==> src/rtl/fir_pkg.sv <==
// Shared definitions for the FIR packet scheduler.
// Holds the scheduler FSM state type, the default parameter values and the
// helpers that derive the packet width and the channel-index width.
package fir_pkg;

  typedef enum logic [1:0] {
    IDLE  = 2'd0,
    ISSUE = 2'd1,
    WAIT  = 2'd2
  } firState_e;

  localparam int DEF_SAMPLES_NUM      = 8;
  localparam int DEF_IN_SAMPLE_WIDTH  = 16;
  localparam int DEF_OUT_SAMPLE_WIDTH = 32;
  localparam int DEF_CHANNELS         = 1;
  localparam int DEF_LATENCY_PACKETS  = 2;

  function automatic int packetBits(input int samples, input int sampleWidth);
    return samples * sampleWidth;
  endfunction

  // A single channel still gets a 1-bit index so the port never vanishes.
  function automatic int chanWidth(input int channels);
    return (channels > 1) ? $clog2(channels) : 1;
  endfunction

endpackage

==> src/rtl/fir_result_delay.sv <==
// Result delay line between the filter and the SPI transmit register.
// Stage 0 takes filter results; every received packet shifts the line one
// place toward txDataOut and clears stage 0. A result written in the same
// cycle as a shift lands directly in the shifted position.
// Ports:
//   clkIn, resetIn  clock and asynchronous active-high reset
//   shiftIn         packet received: advance the line
//   writeIn         accepted filter result present on dataIn
//   dataIn          filter result
//   txDataOut       packet the SPI slave shifts out next transaction
module fir_result_delay #(
  parameter int LATENCY_PACKETS = 2,
  parameter int PACKET_BITS     = 256
)(
  input  logic                   clkIn,
  input  logic                   resetIn,
  input  logic                   shiftIn,
  input  logic                   writeIn,
  input  logic [PACKET_BITS-1:0] dataIn,
  output logic [PACKET_BITS-1:0] txDataOut
);

  // Stage i lives at lineQ[i*PACKET_BITS +: PACKET_BITS].
  localparam int LINE_W = (LATENCY_PACKETS - 1) * PACKET_BITS;

  logic [LINE_W-1:0]      lineQ;
  logic [PACKET_BITS-1:0] oldest;

  assign oldest = lineQ[LINE_W-1 -: PACKET_BITS];

  generate
    if (LATENCY_PACKETS == 2) begin : gShort
      // Only one stage: a same-cycle result bypasses straight to txDataOut.
      always_ff @(posedge clkIn or posedge resetIn) begin
        if (resetIn) begin
          lineQ     <= '0;
          txDataOut <= '0;
        end else if (shiftIn) begin
          txDataOut <= writeIn ? dataIn : oldest;
          lineQ     <= '0;
        end else if (writeIn) begin
          lineQ <= dataIn;
        end
      end
    end else begin : gLong
      logic [LINE_W-1:0] shifted;

      always_comb begin
        shifted = {lineQ[LINE_W-PACKET_BITS-1:0], {PACKET_BITS{1'b0}}};
        if (writeIn) shifted[PACKET_BITS +: PACKET_BITS] = dataIn;
      end

      always_ff @(posedge clkIn or posedge resetIn) begin
        if (resetIn) begin
          lineQ     <= '0;
          txDataOut <= '0;
        end else if (shiftIn) begin
          txDataOut <= oldest;
          lineQ     <= shifted;
        end else if (writeIn) begin
          lineQ[PACKET_BITS-1:0] <= dataIn;
        end
      end
    end
  endgenerate

endmodule

==> src/rtl/fir_packet_scheduler.sv <==
// Schedules SPI-received packets onto a FIR filter and returns the results
// to the SPI slave a fixed number of packet transactions later.
// Ports:
//   clkIn, resetIn    clock and asynchronous active-high reset
//   rxValidIn         one-cycle pulse: packet received on rxDataIn
//   rxDataIn          received packet, first-received bit at MSB
//   abortIn           slave select raised mid-packet: restart channel count
//   firStartOut       one-cycle start pulse to the filter
//   firDataOut        unpacked samples, sample 0 in the low bits
//   firChannelOut     round-robin channel of the issued packet
//   firDoneIn         one-cycle filter completion pulse
//   firResultIn       filter result, valid with firDoneIn
//   txDataOut         packet shifted out on the next SPI transaction
//   busyOut           a packet is being issued or computed
//   overrunOut        sticky: a packet arrived while the filter was busy
module fir_packet_scheduler
  import fir_pkg::*;
#(
  parameter int  SAMPLES_NUM      = DEF_SAMPLES_NUM,
  parameter int  IN_SAMPLE_WIDTH  = DEF_IN_SAMPLE_WIDTH,
  parameter int  OUT_SAMPLE_WIDTH = DEF_OUT_SAMPLE_WIDTH,
  parameter int  CHANNELS         = DEF_CHANNELS,
  parameter int  LATENCY_PACKETS  = DEF_LATENCY_PACKETS,
  localparam int PACKET_BITS      = packetBits(SAMPLES_NUM, OUT_SAMPLE_WIDTH),
  localparam int CHAN_W           = chanWidth(CHANNELS),
  localparam int FIR_DATA_W       = SAMPLES_NUM * IN_SAMPLE_WIDTH
)(
  input  logic                   clkIn,
  input  logic                   resetIn,
  input  logic                   rxValidIn,
  input  logic [PACKET_BITS-1:0] rxDataIn,
  input  logic                   abortIn,
  output logic                   firStartOut,
  output logic [FIR_DATA_W-1:0]  firDataOut,
  output logic [CHAN_W-1:0]      firChannelOut,
  input  logic                   firDoneIn,
  input  logic [PACKET_BITS-1:0] firResultIn,
  output logic [PACKET_BITS-1:0] txDataOut,
  output logic                   busyOut,
  output logic                   overrunOut
);

  firState_e             state, stateNext;
  logic [CHAN_W-1:0]     chanCnt;
  logic                  staleQ;
  logic [FIR_DATA_W-1:0] unpacked;
  logic                  accept;
  logic                  dropped;
  logic                  doneInWait;
  logic                  resultWrite;

  assign accept      = rxValidIn && (state == IDLE);
  assign dropped     = rxValidIn && (state != IDLE);
  assign doneInWait  = firDoneIn && (state == WAIT);
  assign resultWrite = doneInWait && !staleQ;

  // Sample k is taken from the MSB end; trailing packet bits are unused.
  always_comb begin
    unpacked = '0;
    for (int k = 0; k < SAMPLES_NUM; k++) begin
      unpacked[k*IN_SAMPLE_WIDTH +: IN_SAMPLE_WIDTH] =
        rxDataIn[PACKET_BITS-1-k*IN_SAMPLE_WIDTH -: IN_SAMPLE_WIDTH];
    end
  end

  always_ff @(posedge clkIn or posedge resetIn) begin
    if (resetIn) state <= IDLE;
    else         state <= stateNext;
  end

  always_comb begin
    stateNext   = state;
    firStartOut = 1'b0;
    busyOut     = 1'b1;
    unique case (state)
      IDLE: begin
        busyOut = 1'b0;
        if (rxValidIn) stateNext = ISSUE;
      end
      ISSUE: begin
        firStartOut = 1'b1;
        stateNext   = WAIT;
      end
      WAIT: begin
        if (firDoneIn) stateNext = IDLE;
      end
      default: stateNext = IDLE;
    endcase
  end

  always_ff @(posedge clkIn or posedge resetIn) begin
    if (resetIn) begin
      firDataOut    <= '0;
      firChannelOut <= '0;
      chanCnt       <= '0;
      staleQ        <= 1'b0;
      overrunOut    <= 1'b0;
    end else begin
      if (accept) begin
        firDataOut    <= unpacked;
        firChannelOut <= chanCnt;
      end
      if (abortIn) chanCnt <= '0;
      else if (accept) chanCnt <= (chanCnt == CHAN_W'(CHANNELS - 1)) ? '0 : chanCnt + 1'b1;
      // A done pulse in WAIT always retires the in-flight job, so it also
      // consumes the stale mark; a drop in the same cycle does not re-arm it.
      if (doneInWait) staleQ <= 1'b0;
      else if (dropped) staleQ <= 1'b1;
      if (dropped) overrunOut <= 1'b1;
    end
  end

  fir_result_delay #(
    .LATENCY_PACKETS(LATENCY_PACKETS),
    .PACKET_BITS    (PACKET_BITS)
  ) resultDelay (
    .clkIn    (clkIn),
    .resetIn  (resetIn),
    .shiftIn  (rxValidIn),
    .writeIn  (resultWrite),
    .dataIn   (firResultIn),
    .txDataOut(txDataOut)
  );

endmodule

==> config.mk <==
export PLATFORM = ihp-sg13g2
export DESIGN_NAME = fir_packet_scheduler
export DESIGN_NICKNAME = d
export VERILOG_FILES = /design/src/rtl/fir_pkg.sv /design/src/rtl/fir_result_delay.sv /design/src/rtl/fir_packet_scheduler.sv
export SDC_FILE = /design/constraint.sdc
export NUM_CORES = 1
export LEC_CHECK = 0
export ABC_AREA = 1
export BUFFER_PORTS_ARGS = -buffer_cell sg13g2_buf_2
export CELL_PAD_IN_SITES_DETAIL_PLACEMENT = 1
export CELL_PAD_IN_SITES_GLOBAL_PLACEMENT = 1
export CORE_MARGIN = 20
export CORE_UTILIZATION = 43
export DETAILED_ROUTE_END_ITERATION = 12
export GPL_ROUTABILITY_DRIVEN = 0
export PLACE_DENSITY = 0.83
export SKIP_CTS_REPAIR_TIMING = 1
export SLEW_MARGIN = 5
export SYNTH_ARGS = -nofsm -noshare
export SYNTH_HDL_FRONTEND = slang
export SYNTH_SLANG_ARGS = --single-unit
==> constraint.sdc <==
create_clock -name clkIn -period 16.1 [get_ports clkIn]
set_input_delay 0.805 -clock clkIn [delete_from_list [all_inputs] [get_ports clkIn]]
set_output_delay 0.805 -clock clkIn [all_outputs]
set_load 0.05 [all_outputs]
# Word-level counts from Yosys, hierarchy flattened
# Cells that the tools add are included.
[classes] eq_ne=4 mux=12 n_reduce_logical=10 addsub=1
[op_table] op="$mux 256" n=2
[op_table] op="$mux 1" n=7
[op_table] op="$pmux 2 s3" n=1
[op_table] op="$reduce_bool 2->1" n=3
[op_table] op="$logic_and 1x1->1" n=4
[op_table] op="$mux 2" n=2
[op_table] op="$ne 2x2->1 const B" n=2
[op_table] op="$eq 2x1->1 const B" n=1
[op_table] op="$eq 2x2->1 const B" n=1
[op_table] op="$logic_not 2->1" n=1
[op_table] op="$reduce_and 2->1" n=1
[op_table] op="$add 1x1->1 const B" n=1
[op_table] op="$logic_not 1->1" n=1
[totals] out_inout_bits=388 register_bits=646 word_cells=35

# Depth between registers and ports, before layout
# Gate-level depths: netlist (run 1).
[depth] ltp_word=5 mapped_depth=10 depth_no_buf=6

# By module
# Synthesis (run 1) repeated with hierarchy kept, for this count alone.
[unflattened] cells_unflattened=3027 area_unflattened_um2=56979.4
[by_module_without_submodules] module="fir_result_delay" instances=1 area_per_inst_um2=46896.8 seq_area_each_um2=25082.3 cells_each=2449
[by_module_without_submodules] module="fir_packet_scheduler" instances=1 area_per_inst_um2=10082.6 seq_area_each_um2=6466.5 cells_each=578

# Least setup slack after synthesis (run 1)
# No wires, ideal clock.
[synth_timing] kind="input-to-reg" start="in rxValidIn" end="reg firDataOut[18]" arrival_time_ns=1.508 setup_time_ns=0.123 t_required_ns=15.977 stages=8 slack_ns=14.469 path_cell_list="buf_4 > inv_2 > buf_8 > nor2_1 > buf_2 > buf_8 > buf_8 > mux2_1"
[synth_between] elab_chain_len=1
[synth_rtl] element="from (decl)" line="fir_packet_scheduler.sv:30" rtl="input logic rxValidIn,"
[synth_rtl] element="$logic_and 1x1->1" line="fir_packet_scheduler.sv:52" rtl="assign accept = rxValidIn && (state == IDLE);"
[synth_rtl] element="to (signal assigned)" line="fir_packet_scheduler.sv:100" rtl="firDataOut <= unpacked;"
[synth_rtl] element="to (decl)" line="fir_packet_scheduler.sv:34" rtl="output logic [FIR_DATA_W-1:0] firDataOut,"
# No other way between the ends.
# A chain may end at the register's enable or synchronous reset.

==> metrics.cfg, run 1 <==
[status]
run_status=finished with violations
violations=fanout limit

[clocking]
path_clk_slew_ns=0.02
clockBufferDepth=3
htree_levels=4
cts_root_buffer=buf_16
cts_tree=built
cts_sinks=644
clock_latency_ns=0.35
cts_buffers=98

[die]
n_tap_cell=0
dieArea_um2=156000
die_h_um=396
io_pins=905
design.core.area_um2=125000
start_util_pct=43.5
fp-row-count=93
fp.dieW_um=396

[routing]
ant_nets=0
drt-wirelength-per-cell_um=37.5
route.metal3.wl_mm=59.5
dr.first_iter.drc_count=1455
drt-metal2-wl_mm=81.9
wl_metal4_mm=3.89
wirelength_mm=145
routed_via_density=6.27
vias=24300
drc_errors=0
first_pass_iters=5

[critical_path]
cp-start-kind=input pin
cp_num_buf_inv=13
crit_slowest_cell=buf_1
rrSetupSlack_ns=13.48
timing.rr.start=state[1]$_DFFE_PP0P_
cp-end-kind=asynchronous set/reset pin
r2r_cells=12
crit_family=buffers and inverters
crit_arrival_ns=3.58
cp_slowest_stage_delay_ns=0.27
crit_chain=buf_2 -> inv_1 -> buf_1 -> buf_1 -> buf_1 -> buf_1 -> buf_1 -> buf_1 -> buf_1 -> buf_1 -> buf_1 -> buf_1 -> buf_1
cp_max_fo=8
criticalPathCategory=input pin to asynchronous set/reset pin
r2r_end=resultDelay.txDataOut[168]$_DFFE_PP0P_
crit_required_ns=16.28
crit_path_frequent_cell=buf_1

[layout]
finalNonFillerCells=3879
finish.utilization_pct=53.0
regArea_um2=31500
multi_input_area_um2=18100
area_delta_synth_final_pct=21.9
drive_above_1_share_pct=29.2
num_antenna_cells=0
fillers=8025
final_nets=4382

[logic_synthesis]
ys_types=20
synth_top_area_cell=dfrbpq_1
netlist_area_um2=54400
avgSynthCellArea_um2=19.4
yosysWarnings=1
syn_inst=2797
ys_top_cells_by_area=dfrbpq_1, nand2_1, nand2b_2, and3_1, nand4_1
yosysSeqAreaShare_pct=58.0
synth_top_area_share_pct=58.0
ys_ff_latch=644
syn-num-nets=3314

[placement]
portBuffers=774
dp_hpwl_mm=113
dp_cells=3765

[power_and_ir_drop]
power_leakage_nw=3760
pwr_density_cell_nw_per_um2=87.6
total_power_mw=5.80
max-vdd-ir-drop_mv=1.35

[hold_path]
hold_path_startpoint=resultDelay.txDataOut[204]$_DFFE_PP0P_
hold_class=flop to flop
hold_path_end=resultDelay.txDataOut[204]$_DFFE_PP0P_
min_delay_path_depth=2

[run]
drv_cap=0

[global_route]
grt_max_degree=17
antenna_found_initial=0
grt_pass1_vias=25500
overflow=0
grt_util_all_layers_pct=11.6
grt_pass1_wl_mm=208

[timing]
min_period_ns=3.39
totalNegativeSetupSlack_ns=0
rsz0062_at_grt=no
relSlewSlack_pct=79.3
skew_ns=0.0176
clock.fmax_mhz=295
worstMarginPinSlew_ns=0.520
slew_viol_final=0
period_share_pct=21.1
drv_fanout=1
finalHoldViolations=0
setup_violations=0

sequential cells by signal (all words and copies together), names as in the netlist:
register,count
resultDelay.txDataOut,256
state,2
firDataOut,128
resultDelay.lineQ,256
staleQ,1
overrunOut,1
kinds of logic (layout without fill, tap and decap cells):
group,Yosys count,count (layout),share of synthesized area (%)
AND/OR/NAND/NOR,1545,1545,29.0
flip-flops,644,644,58.0
buffers and inverters,478,1560,8.62
multiplexers,128,128,4.27
other,1,1,0.0134
AO/OA/AOI/OAI,1,1,0.0200
worst register-to-register path: stages (launching register included):
cell and delay [ns]:
dfrbpq_1 0.19, inv_1 0.04, nor2_2 0.23, nand3_1 0.53, buf_1 0.27, buf_1 0.20, buf_1 0.20, buf_1 0.18
buf_1 0.18, buf_1 0.21, nand2b_2 0.08, nand3_1 0.13, nand2_1 0.06
synthesized netlist by cell type, drive strengths merged:
master  count
dfrbpq    644
buf       217
tielo       1
nor2        3
nand3     257
nand2     513
nand4     256
nand2b    259
nor2b       1
mux2      128
inv       261
a22oi       1
and3      256
report_power, final:
group	internal [mW]	total [mW]	switching (mW)
combinational	0.453	1.46	1.01
clock	1.02	1.52	0.503
sequential	2.69	2.82	0.124
total	4.16	5.80	1.64
stage by stage:
step / setup WS [ns] / hold slack [ns] / area (um2)
floorplan: 4.29 / 0.341 / 54400
global placement: 12.49 / 0.278 / 61100
detailed placement: 12.37 / 0.276 / 61100
CTS: 12.78 / 0.292 / 66200
global route: 12.54 / 0.304 / 66200
finish: 12.71 / 0.290 / 66200
routing by layer:
| layer | track usage, % | part of all wire (%) | up-vias |
|---|---|---|---|
| Metal5 | 0 | 0.0069 | - |
| Metal4 | 0.401 | 2.7 | 2 |
| Metal3 | 17.0 | 41 | 490 |
| Metal2 | 30.4 | 56 | 11800 |
| Metal1 | - | - | 12000 |
layout make-up:
class / count / share of cell area, %
flip-flops and latches: 644 / 47.6
multi-input cells: 1674 / 27.4
repair buffers: 1185 / 15.1
clock buffers: 113 / 7.74
inverters: 261 / 2.15
clock inverters: 1 / 0.0164
tie cells: 1 / 0.0110
worst max path at each step:
stage | from | to | cells after the start
2_1_floorplan | resetIn | firDataOut[0]$_DFFE_PP0P_ | 1
3_3_place_gp | resetIn | resultDelay.txDataOut[53]$_DFFE_PP0P_ | 13
3_5_place_dp | resetIn | resultDelay.txDataOut[126]$_DFFE_PP0P_ | 13
4_1_cts | resetIn | resultDelay.txDataOut[126]$_DFFE_PP0P_ | 13
5_1_grt | resetIn | resultDelay.txDataOut[41]$_DFFE_PP0P_ | 13
6_report | resetIn | resultDelay.txDataOut[41]$_DFFE_PP0P_ | 13
placed cells by master, fill, tap and decap left out, drive strengths merged:
cell type  Yosys  final
and3         256    256
nor2           3      3
tielo          1      1
buf          217   1298
mux2         128    128
a22oi          1      1
nand3        257    257
inv          261    262
nand4        256    256
nand2b       259    259
nand2        513    513
dfrbpq       644    644
nor2b          1      1
(Power assumes the default switching activity.)
==> inputs of run 2 (changes only) <==
--- a/config.mk
+++ b/config.mk
@@ -10,10 +10,10 @@
 export CELL_PAD_IN_SITES_DETAIL_PLACEMENT = 1
 export CELL_PAD_IN_SITES_GLOBAL_PLACEMENT = 1
 export CORE_MARGIN = 20
-export CORE_UTILIZATION = 43
+export CORE_UTILIZATION = 39
 export DETAILED_ROUTE_END_ITERATION = 12
 export GPL_ROUTABILITY_DRIVEN = 0
-export PLACE_DENSITY = 0.83
+export PLACE_DENSITY = 0.79
 export SKIP_CTS_REPAIR_TIMING = 1
 export SLEW_MARGIN = 5
 export SYNTH_ARGS = -nofsm -noshare
==> constraint.sdc (replaced) <==
create_clock -name clkIn -period 2.81 [get_ports clkIn]
set_input_delay 0.1405 -clock clkIn [delete_from_list [all_inputs] [get_ports clkIn]]
set_output_delay 0.1405 -clock clkIn [all_outputs]
set_load 0.05 [all_outputs]
==> run 2 against run 1 <==
The flow still finishes with violations (fanout limit). Final cell count increased by 5.5%. First-iteration DRC count is 14% higher. Final area increased by 5.1%. Utilization shrank 2.7 points. Worst hold slack worse by 0.19 ns. Worst setup slack worse by 12 ns. Clock-buffer cell count unchanged. Die area rose by 9.2%. Power rose to 5.8 times the previous value. Combinational power grew to 6.0 times the previous value. Sequential cell count did not move. Largest cell class unchanged. Highest routed layer unchanged.
==> metrics.cfg, run 2 (synthesis gave the netlist of run 1 again) <==
[status]
run_status=finished with violations  ; unchanged
violations=fanout limit  ; unchanged

[timing]
drv_fanout=1  ; unchanged
relSlewSlack_pct=87.4  ; was 79.3%
slew_viol_final=0  ; unchanged
setup_violations=0  ; unchanged
period_share_pct=68.8
finalHoldViolations=0  ; unchanged
whs_ns=0.0998  ; was 0.290 ns
clock.fmax_mhz=518
rsz0062_at_grt=no  ; unchanged
totalNegativeSetupSlack_ns=0  ; unchanged
worstMarginPinSlew_ns=0.316  ; was 0.520 ns
skew_ns=0.0228  ; was 0.0176 ns
min_period_ns=1.93

[routing]
wirelength_mm=162  ; was 145 mm
drc_errors=0  ; unchanged
routed_via_density=6.35  ; was 6.27
ant_nets=0  ; unchanged
drt-wirelength-per-cell_um=39.6  ; was 37.5 um
vias=26000  ; was 24,300
first_pass_iters=5  ; unchanged
dr.first_iter.drc_count=1654  ; was 1,455

[die]
die_h_um=413  ; was 396 um
fp-row-count=98  ; was 93
n_tap_cell=0  ; unchanged
io_pins=905  ; unchanged
design.core.area_um2=138000  ; was 125,000 um2
start_util_pct=39.3  ; was 43.5%
dieArea_um2=171000  ; was 156,000 um2
fp.dieW_um=413  ; was 396 um

[global_route]
grt_util_all_layers_pct=10.4  ; was 11.6%
overflow=0  ; unchanged
grt_pass1_wl_mm=204  ; was 208 mm
antenna_found_initial=2  ; was 0
grt_max_degree=17  ; unchanged
grt_pass1_vias=25400  ; was 25,500

[clocking]
cts_buffers=98  ; unchanged
cts_tree=built  ; unchanged
clockBufferDepth=3  ; unchanged
path_clk_slew_ns=0.03  ; was 0.02 ns
cts_sinks=644  ; unchanged
cts_root_buffer=buf_16  ; unchanged
clock_latency_ns=0.36  ; was 0.35 ns
htree_levels=4  ; unchanged

[layout]
stdcell_area_um2=69600  ; was 66,200 um2
area_delta_synth_final_pct=28.1  ; was 21.9%
final_common_cell=buf_2  ; unchanged
num_antenna_cells=0  ; unchanged
final_cell_mix=buf_2, dfrbpq_1, nand2_1  ; unchanged
fillers=8863  ; was 8,025
drive_above_1_share_pct=28.0  ; was 29.2%
reg_top3=resultDelay.lineQ (256), resultDelay.txDataOut (256), firDataOut (128)  ; unchanged
final_nets=4594  ; was 4,382
finish.utilization_pct=50.4  ; was 53.0%

[power_and_ir_drop]
sequentialPowerShare_pct=48.0  ; was 48.6%
swShare_pct=29.0  ; was 28.2%
cellInternalPower_mw=24.0  ; was 4.16 mW
total_power_mw=33.9  ; was 5.80 mW
max-vdd-ir-drop_mv=15.5  ; was 1.35 mV
pwr_density_cell_nw_per_um2=486  ; was 87.6 nW/um2
pwr-share-clk_pct=26.3  ; about the same
power_leakage_nw=4430  ; was 3760 nW
p_switching_mw=9.82  ; was 1.64 mW
combPwrFrac_pct=25.7  ; was 25.2%

[critical_path]
cp_max_fo=8  ; unchanged
crit_required_ns=3.01  ; was 16.28 ns
cp-end-kind=flop  ; was asynchronous set/reset pin
cp-start-kind=flop  ; was input pin
crit_arrival_ns=2.13  ; was 3.58 ns
criticalPathCategory=flop to flop  ; was input pin to asynchronous set/reset pin

[run]
drv_cap=0  ; unchanged

[placement]
portBuffers=774  ; unchanged
placed_area_um2=61300  ; was 61,100 um2
dp_hpwl_mm=114  ; was 113 mm

[hold_path]
hold_class=input pin to flop  ; was flop to flop

run 2: layout make-up:
cell class	instances	area (um2)	share of cell area, %
Tie cell	1	7.26	0.0104
Inverter	261	1440	2.06
Multi-Input combinational cell	1674	18100	26.0
Clock buffer	113	5130	7.36
Clock inverter	1	10.9	0.0156
Timing Repair Buffer	1397	13400	19.2
Sequential cell	644	31500	45.3
run 2: power groups by stage:
| stage | sequential [mW] | clock, mW | combinational [mW] |
|---|---|---|---|
| floorplan | 18.9 | 0 | 3.06 |
| global placement | 16.1 | 0 | 8.15 |
| detailed placement | 16.2 | 0 | 8.27 |
| CTS | 16.1 | 8.77 | 8.35 |
| global route | 16.4 | 9.23 | 9.18 |
| finish | 16.3 | 8.89 | 8.71 |
run 2: per-stage QoR:
stage                     setup slack (ns)  cells
final                                0.878   4091
after global routing                 0.603   4091
after CTS                            0.878   3898
after detailed placement             0.892   3784
after global placement               0.942   3784
after floorplan                       1.06   2797
run 2: layer usage:
metal / GRT usage [%] / wire length [um] / vias to the layer above
Metal4: 0.210 / 6040 / 4
Metal3: 15.9 / 64600 / 634
Metal2: 26.5 / 91200 / 13000
Metal5: 0 / 52 / -
Metal1: - / - / 12400
run 2: final timing paths:
| check | cells past startpoint | startpoint | slack [ns] | to |
|---|---|---|---|---|
| setup / recovery | 9 | state[1]$_DFFE_PP0P_ | 0.88 | resultDelay.txDataOut[53]$_DFFE_PP0P_ |
| hold / removal | 4 | firResultIn[72] | 0.1 | resultDelay.lineQ[72]$_DFF_PP0_ |
| setup reg to reg | 9 | state[1]$_DFFE_PP0P_ | 0.88 | resultDelay.txDataOut[53]$_DFFE_PP0P_ |
| hold reg to reg | 2 | resultDelay.txDataOut[93]$_DFFE_PP0P_ | 0.29 | resultDelay.txDataOut[93]$_DFFE_PP0P_ |
| max in group asynchronous | 7 | resetIn | 1.29 | firDataOut[78]$_DFFE_PP0P_ |
| min in group asynchronous | 3 | resetIn | 0.42 | resultDelay.lineQ[144]$_DFF_PP0_ |
run 2: critical path, stage by stage (launching register included):
cell      delay, ns
dfrbpq_1       0.19
inv_1          0.05
nor2_2         0.13
buf_1          0.25
buf_1          0.22
buf_1          0.23
buf_1          0.20
nand4_1        0.22
nand3_1        0.13
nand2_1        0.16
==> inputs of run 3 (changes only) <==
==> constraint.sdc (replaced) <==
create_clock -name clkIn -period 1.7 [get_ports clkIn]
set_input_delay 0.085 -clock clkIn [delete_from_list [all_inputs] [get_ports clkIn]]
set_output_delay 0.085 -clock clkIn [all_outputs]
set_load 0.05 [all_outputs]
==> run 3 against run 2 <==
The run still ends with fanout limit unresolved. Wire length up 7.6%. Maximum frequency up 29%. Clock skew down 0.012 ns. Die area unchanged. First-iteration DRC count up 20%. Sequential cell count unchanged. Utilization up 1.7 points. Clock power up 65%. Critical path type unchanged. Largest cell class unchanged. Largest power group unchanged.
==> metrics.cfg, run 3 (synthesis gave the netlist of run 1 again) <==
[clocking]
cts_sinks=644  ; unchanged
htree_levels=4  ; unchanged
clockBufferDepth=3  ; unchanged
path_clk_slew_ns=0.03  ; about the same
cts_root_buffer=buf_16  ; unchanged
cts_tree=built  ; unchanged
cts_buffers=98  ; unchanged
clock_latency_ns=0.35  ; was 0.36 ns

[timing]
setup_violations=0  ; unchanged
rsz0062_at_grt=no  ; unchanged
min_period_ns=1.49  ; was 1.93 ns
finalHoldViolations=0  ; unchanged
period_share_pct=87.8  ; was 68.8%
worstMarginPinSlew_ns=0.337  ; was 0.316 ns
relSlewSlack_pct=86.5  ; was 87.4%
clock.fmax_mhz=670  ; was 518 MHz
slew_viol_final=0  ; unchanged
skew_ns=0.0112  ; was 0.0228 ns
drv_fanout=1  ; unchanged
totalNegativeSetupSlack_ns=0  ; unchanged

[layout]
reg_top3=resultDelay.lineQ (256), resultDelay.txDataOut (256), firDataOut (128)  ; unchanged
finish.utilization_pct=52.1  ; was 50.4%
fillers=8853  ; was 8,863
drive_above_1_share_pct=28.6  ; was 28.0%
final_common_cell=buf_2  ; unchanged
area_delta_synth_final_pct=32.3  ; was 28.1%
final_nets=4737  ; was 4,594
final_cell_mix=buf_2, dfrbpq_1, nand2_1  ; unchanged

[die]
io_pins=905  ; unchanged
design.core.area_um2=138000  ; unchanged
start_util_pct=39.3  ; unchanged
fp-row-count=98  ; unchanged
die_h_um=413  ; unchanged
fp.dieW_um=413  ; unchanged
n_tap_cell=0  ; unchanged
dieArea_um2=171000  ; unchanged

[global_route]
metal2_usage_pct=27.3  ; was 26.5%
grt_max_degree=17  ; unchanged
antenna_found_initial=0  ; was 2
grt_pass1_vias=25700  ; was 25,400
grt_pass1_wl_mm=211  ; was 204 mm
busiest_layer=Metal2  ; unchanged
overflow=0  ; unchanged
grt_use_metal4_pct=0.240  ; was 0.210%
groute.layer.metal3.usage_pct=16.6  ; was 15.9%
grt_util_all_layers_pct=10.8  ; was 10.4%

[critical_path]
cp-start-kind=flop  ; unchanged
critPathLaunch=staleQ$_DFFE_PP0P_  ; was state[1]$_DFFE_PP0P_
timing.rr.start=staleQ$_DFFE_PP0P_  ; was state[1]$_DFFE_PP0P_
r2r_cells=8  ; was 9
criticalPathCategory=flop to flop  ; unchanged
crit_arrival_ns=1.72  ; was 2.13 ns
crit_required_ns=1.92  ; was 3.01 ns
rrSetupSlack_ns=0.21  ; was 0.88 ns
cp_max_fo=8  ; unchanged
cp-end-kind=flop  ; unchanged
r2r_end=resultDelay.txDataOut[218]$_DFFE_PP0P_  ; was resultDelay.txDataOut[53]$_DFFE_PP0P_

[run]
drv_cap=0  ; unchanged

[routing]
drc_errors=0  ; unchanged
ant_nets=0  ; unchanged
dr.first_iter.drc_count=1985  ; was 1,654
vias=27400  ; was 26,000
routed_via_density=6.47  ; was 6.35
first_pass_iters=5  ; unchanged
wirelength_mm=174  ; was 162 mm
drt-wirelength-per-cell_um=41.1  ; was 39.6 um

[power_and_ir_drop]
power_leakage_nw=4300  ; was 4430 nW
pwr_density_cell_nw_per_um2=788  ; was 486 nW/um2
max-vdd-ir-drop_mv=13.4  ; was 15.5 mV

[placement]
portBuffers=774  ; unchanged
dp_hpwl_mm=116  ; was 114 mm

[status]
run_status=finished with violations  ; unchanged
violations=fanout limit  ; unchanged

[hold_path]
hold_path_end=resultDelay.txDataOut[147]$_DFFE_PP0P_  ; was resultDelay.lineQ[72]$_DFF_PP0_
hold_class=input pin to flop  ; unchanged
hold_path_startpoint=firResultIn[147]  ; was firResultIn[72]
min_delay_path_depth=5  ; was 4

-- run 3: cell count changes in the layout (fill, tap and decap cells not counted) --
cell | previous run | this run
dlygate4sd3_1 | 193 | 286
buf_2 | 782 | 821
buf_1 | 415 | 401
buf_8 | 2 | 16
buf_4 | 5 | 15
antennanp | 0 | 1
buf_16 | 113 | 114
-- run 3: how the worst max path moves through the flow --
stage                                                         to  slack [ns]  depth (start not counted)
after floorplan                        firDataOut[0]$_DFFE_PP0P_       0.005                          1
after global placement     resultDelay.txDataOut[95]$_DFFE_PP0P_        0.28                          9
after detailed placement  resultDelay.txDataOut[136]$_DFFE_PP0P_        0.23                          9
after CTS                 resultDelay.txDataOut[136]$_DFFE_PP0P_        0.17                          9
after global routing      resultDelay.txDataOut[109]$_DFFE_PP0P_        0.04                          9
final                     resultDelay.txDataOut[218]$_DFFE_PP0P_        0.21                          8
-- run 3: power by group --
| group | internal (mW) | switching (mW) |
|---|---|---|
| sequential | 25.5 | 1.43 |
| clock | 9.65 | 5.09 |
| combinational | 4.88 | 10.1 |
| total | 40.0 | 16.6 |
-- run 3: final cells by class --
| type | count | area, um2 | share of cell area (%) |
|---|---|---|---|
| repair buffers | 1540 | 15700 | 21.8 |
| tie cells | 1 | 7.26 | 0.0101 |
| inverters | 261 | 1440 | 2.00 |
| clock inverters | 1 | 10.9 | 0.0151 |
| clock buffers | 113 | 5130 | 7.13 |
| flip-flops and latches | 644 | 31500 | 43.9 |
| diodes | 1 | 5.44 | 0.00757 |
| multi-input cells | 1674 | 18100 | 25.2 |
-- run 3: stage by stage --
step | hold slack, ns | cell area [um2] | worst slack (ns) | total power, mW | cells
2_1_floorplan | 0.214 | 54400 | 0.00480 | 36.3 | 2797
5_1_grt | -0.0177 | 71900 | 0.0435 | 58.1 | 4234
3_3_place_gp | 0.273 | 62100 | 0.282 | 40.4 | 3834
6_report | 0.0624 | 71900 | 0.207 | 56.6 | 4235
4_1_cts | -0.171 | 67200 | 0.174 | 55.3 | 3948
3_5_place_dp | 0.276 | 62100 | 0.228 | 40.7 | 3834
-- run 3: layer usage --
layer	share of wire (%)	vias up	wire length [um]
Metal1	-	12700	-
Metal2	56	13800	96700
Metal3	39	924	68300
Metal4	5.2	7	9070
Metal5	0.012	-	21
-- run 3: worst max-delay path: stages, from the launching register on --
cell and delay, ns:
dfrbpq_1 0.17, inv_2 0.11, buf_1 0.21, buf_1 0.17, buf_1 0.14, buf_1 0.18
nand4_1 0.20, nand3_1 0.10, nand2_1 0.07
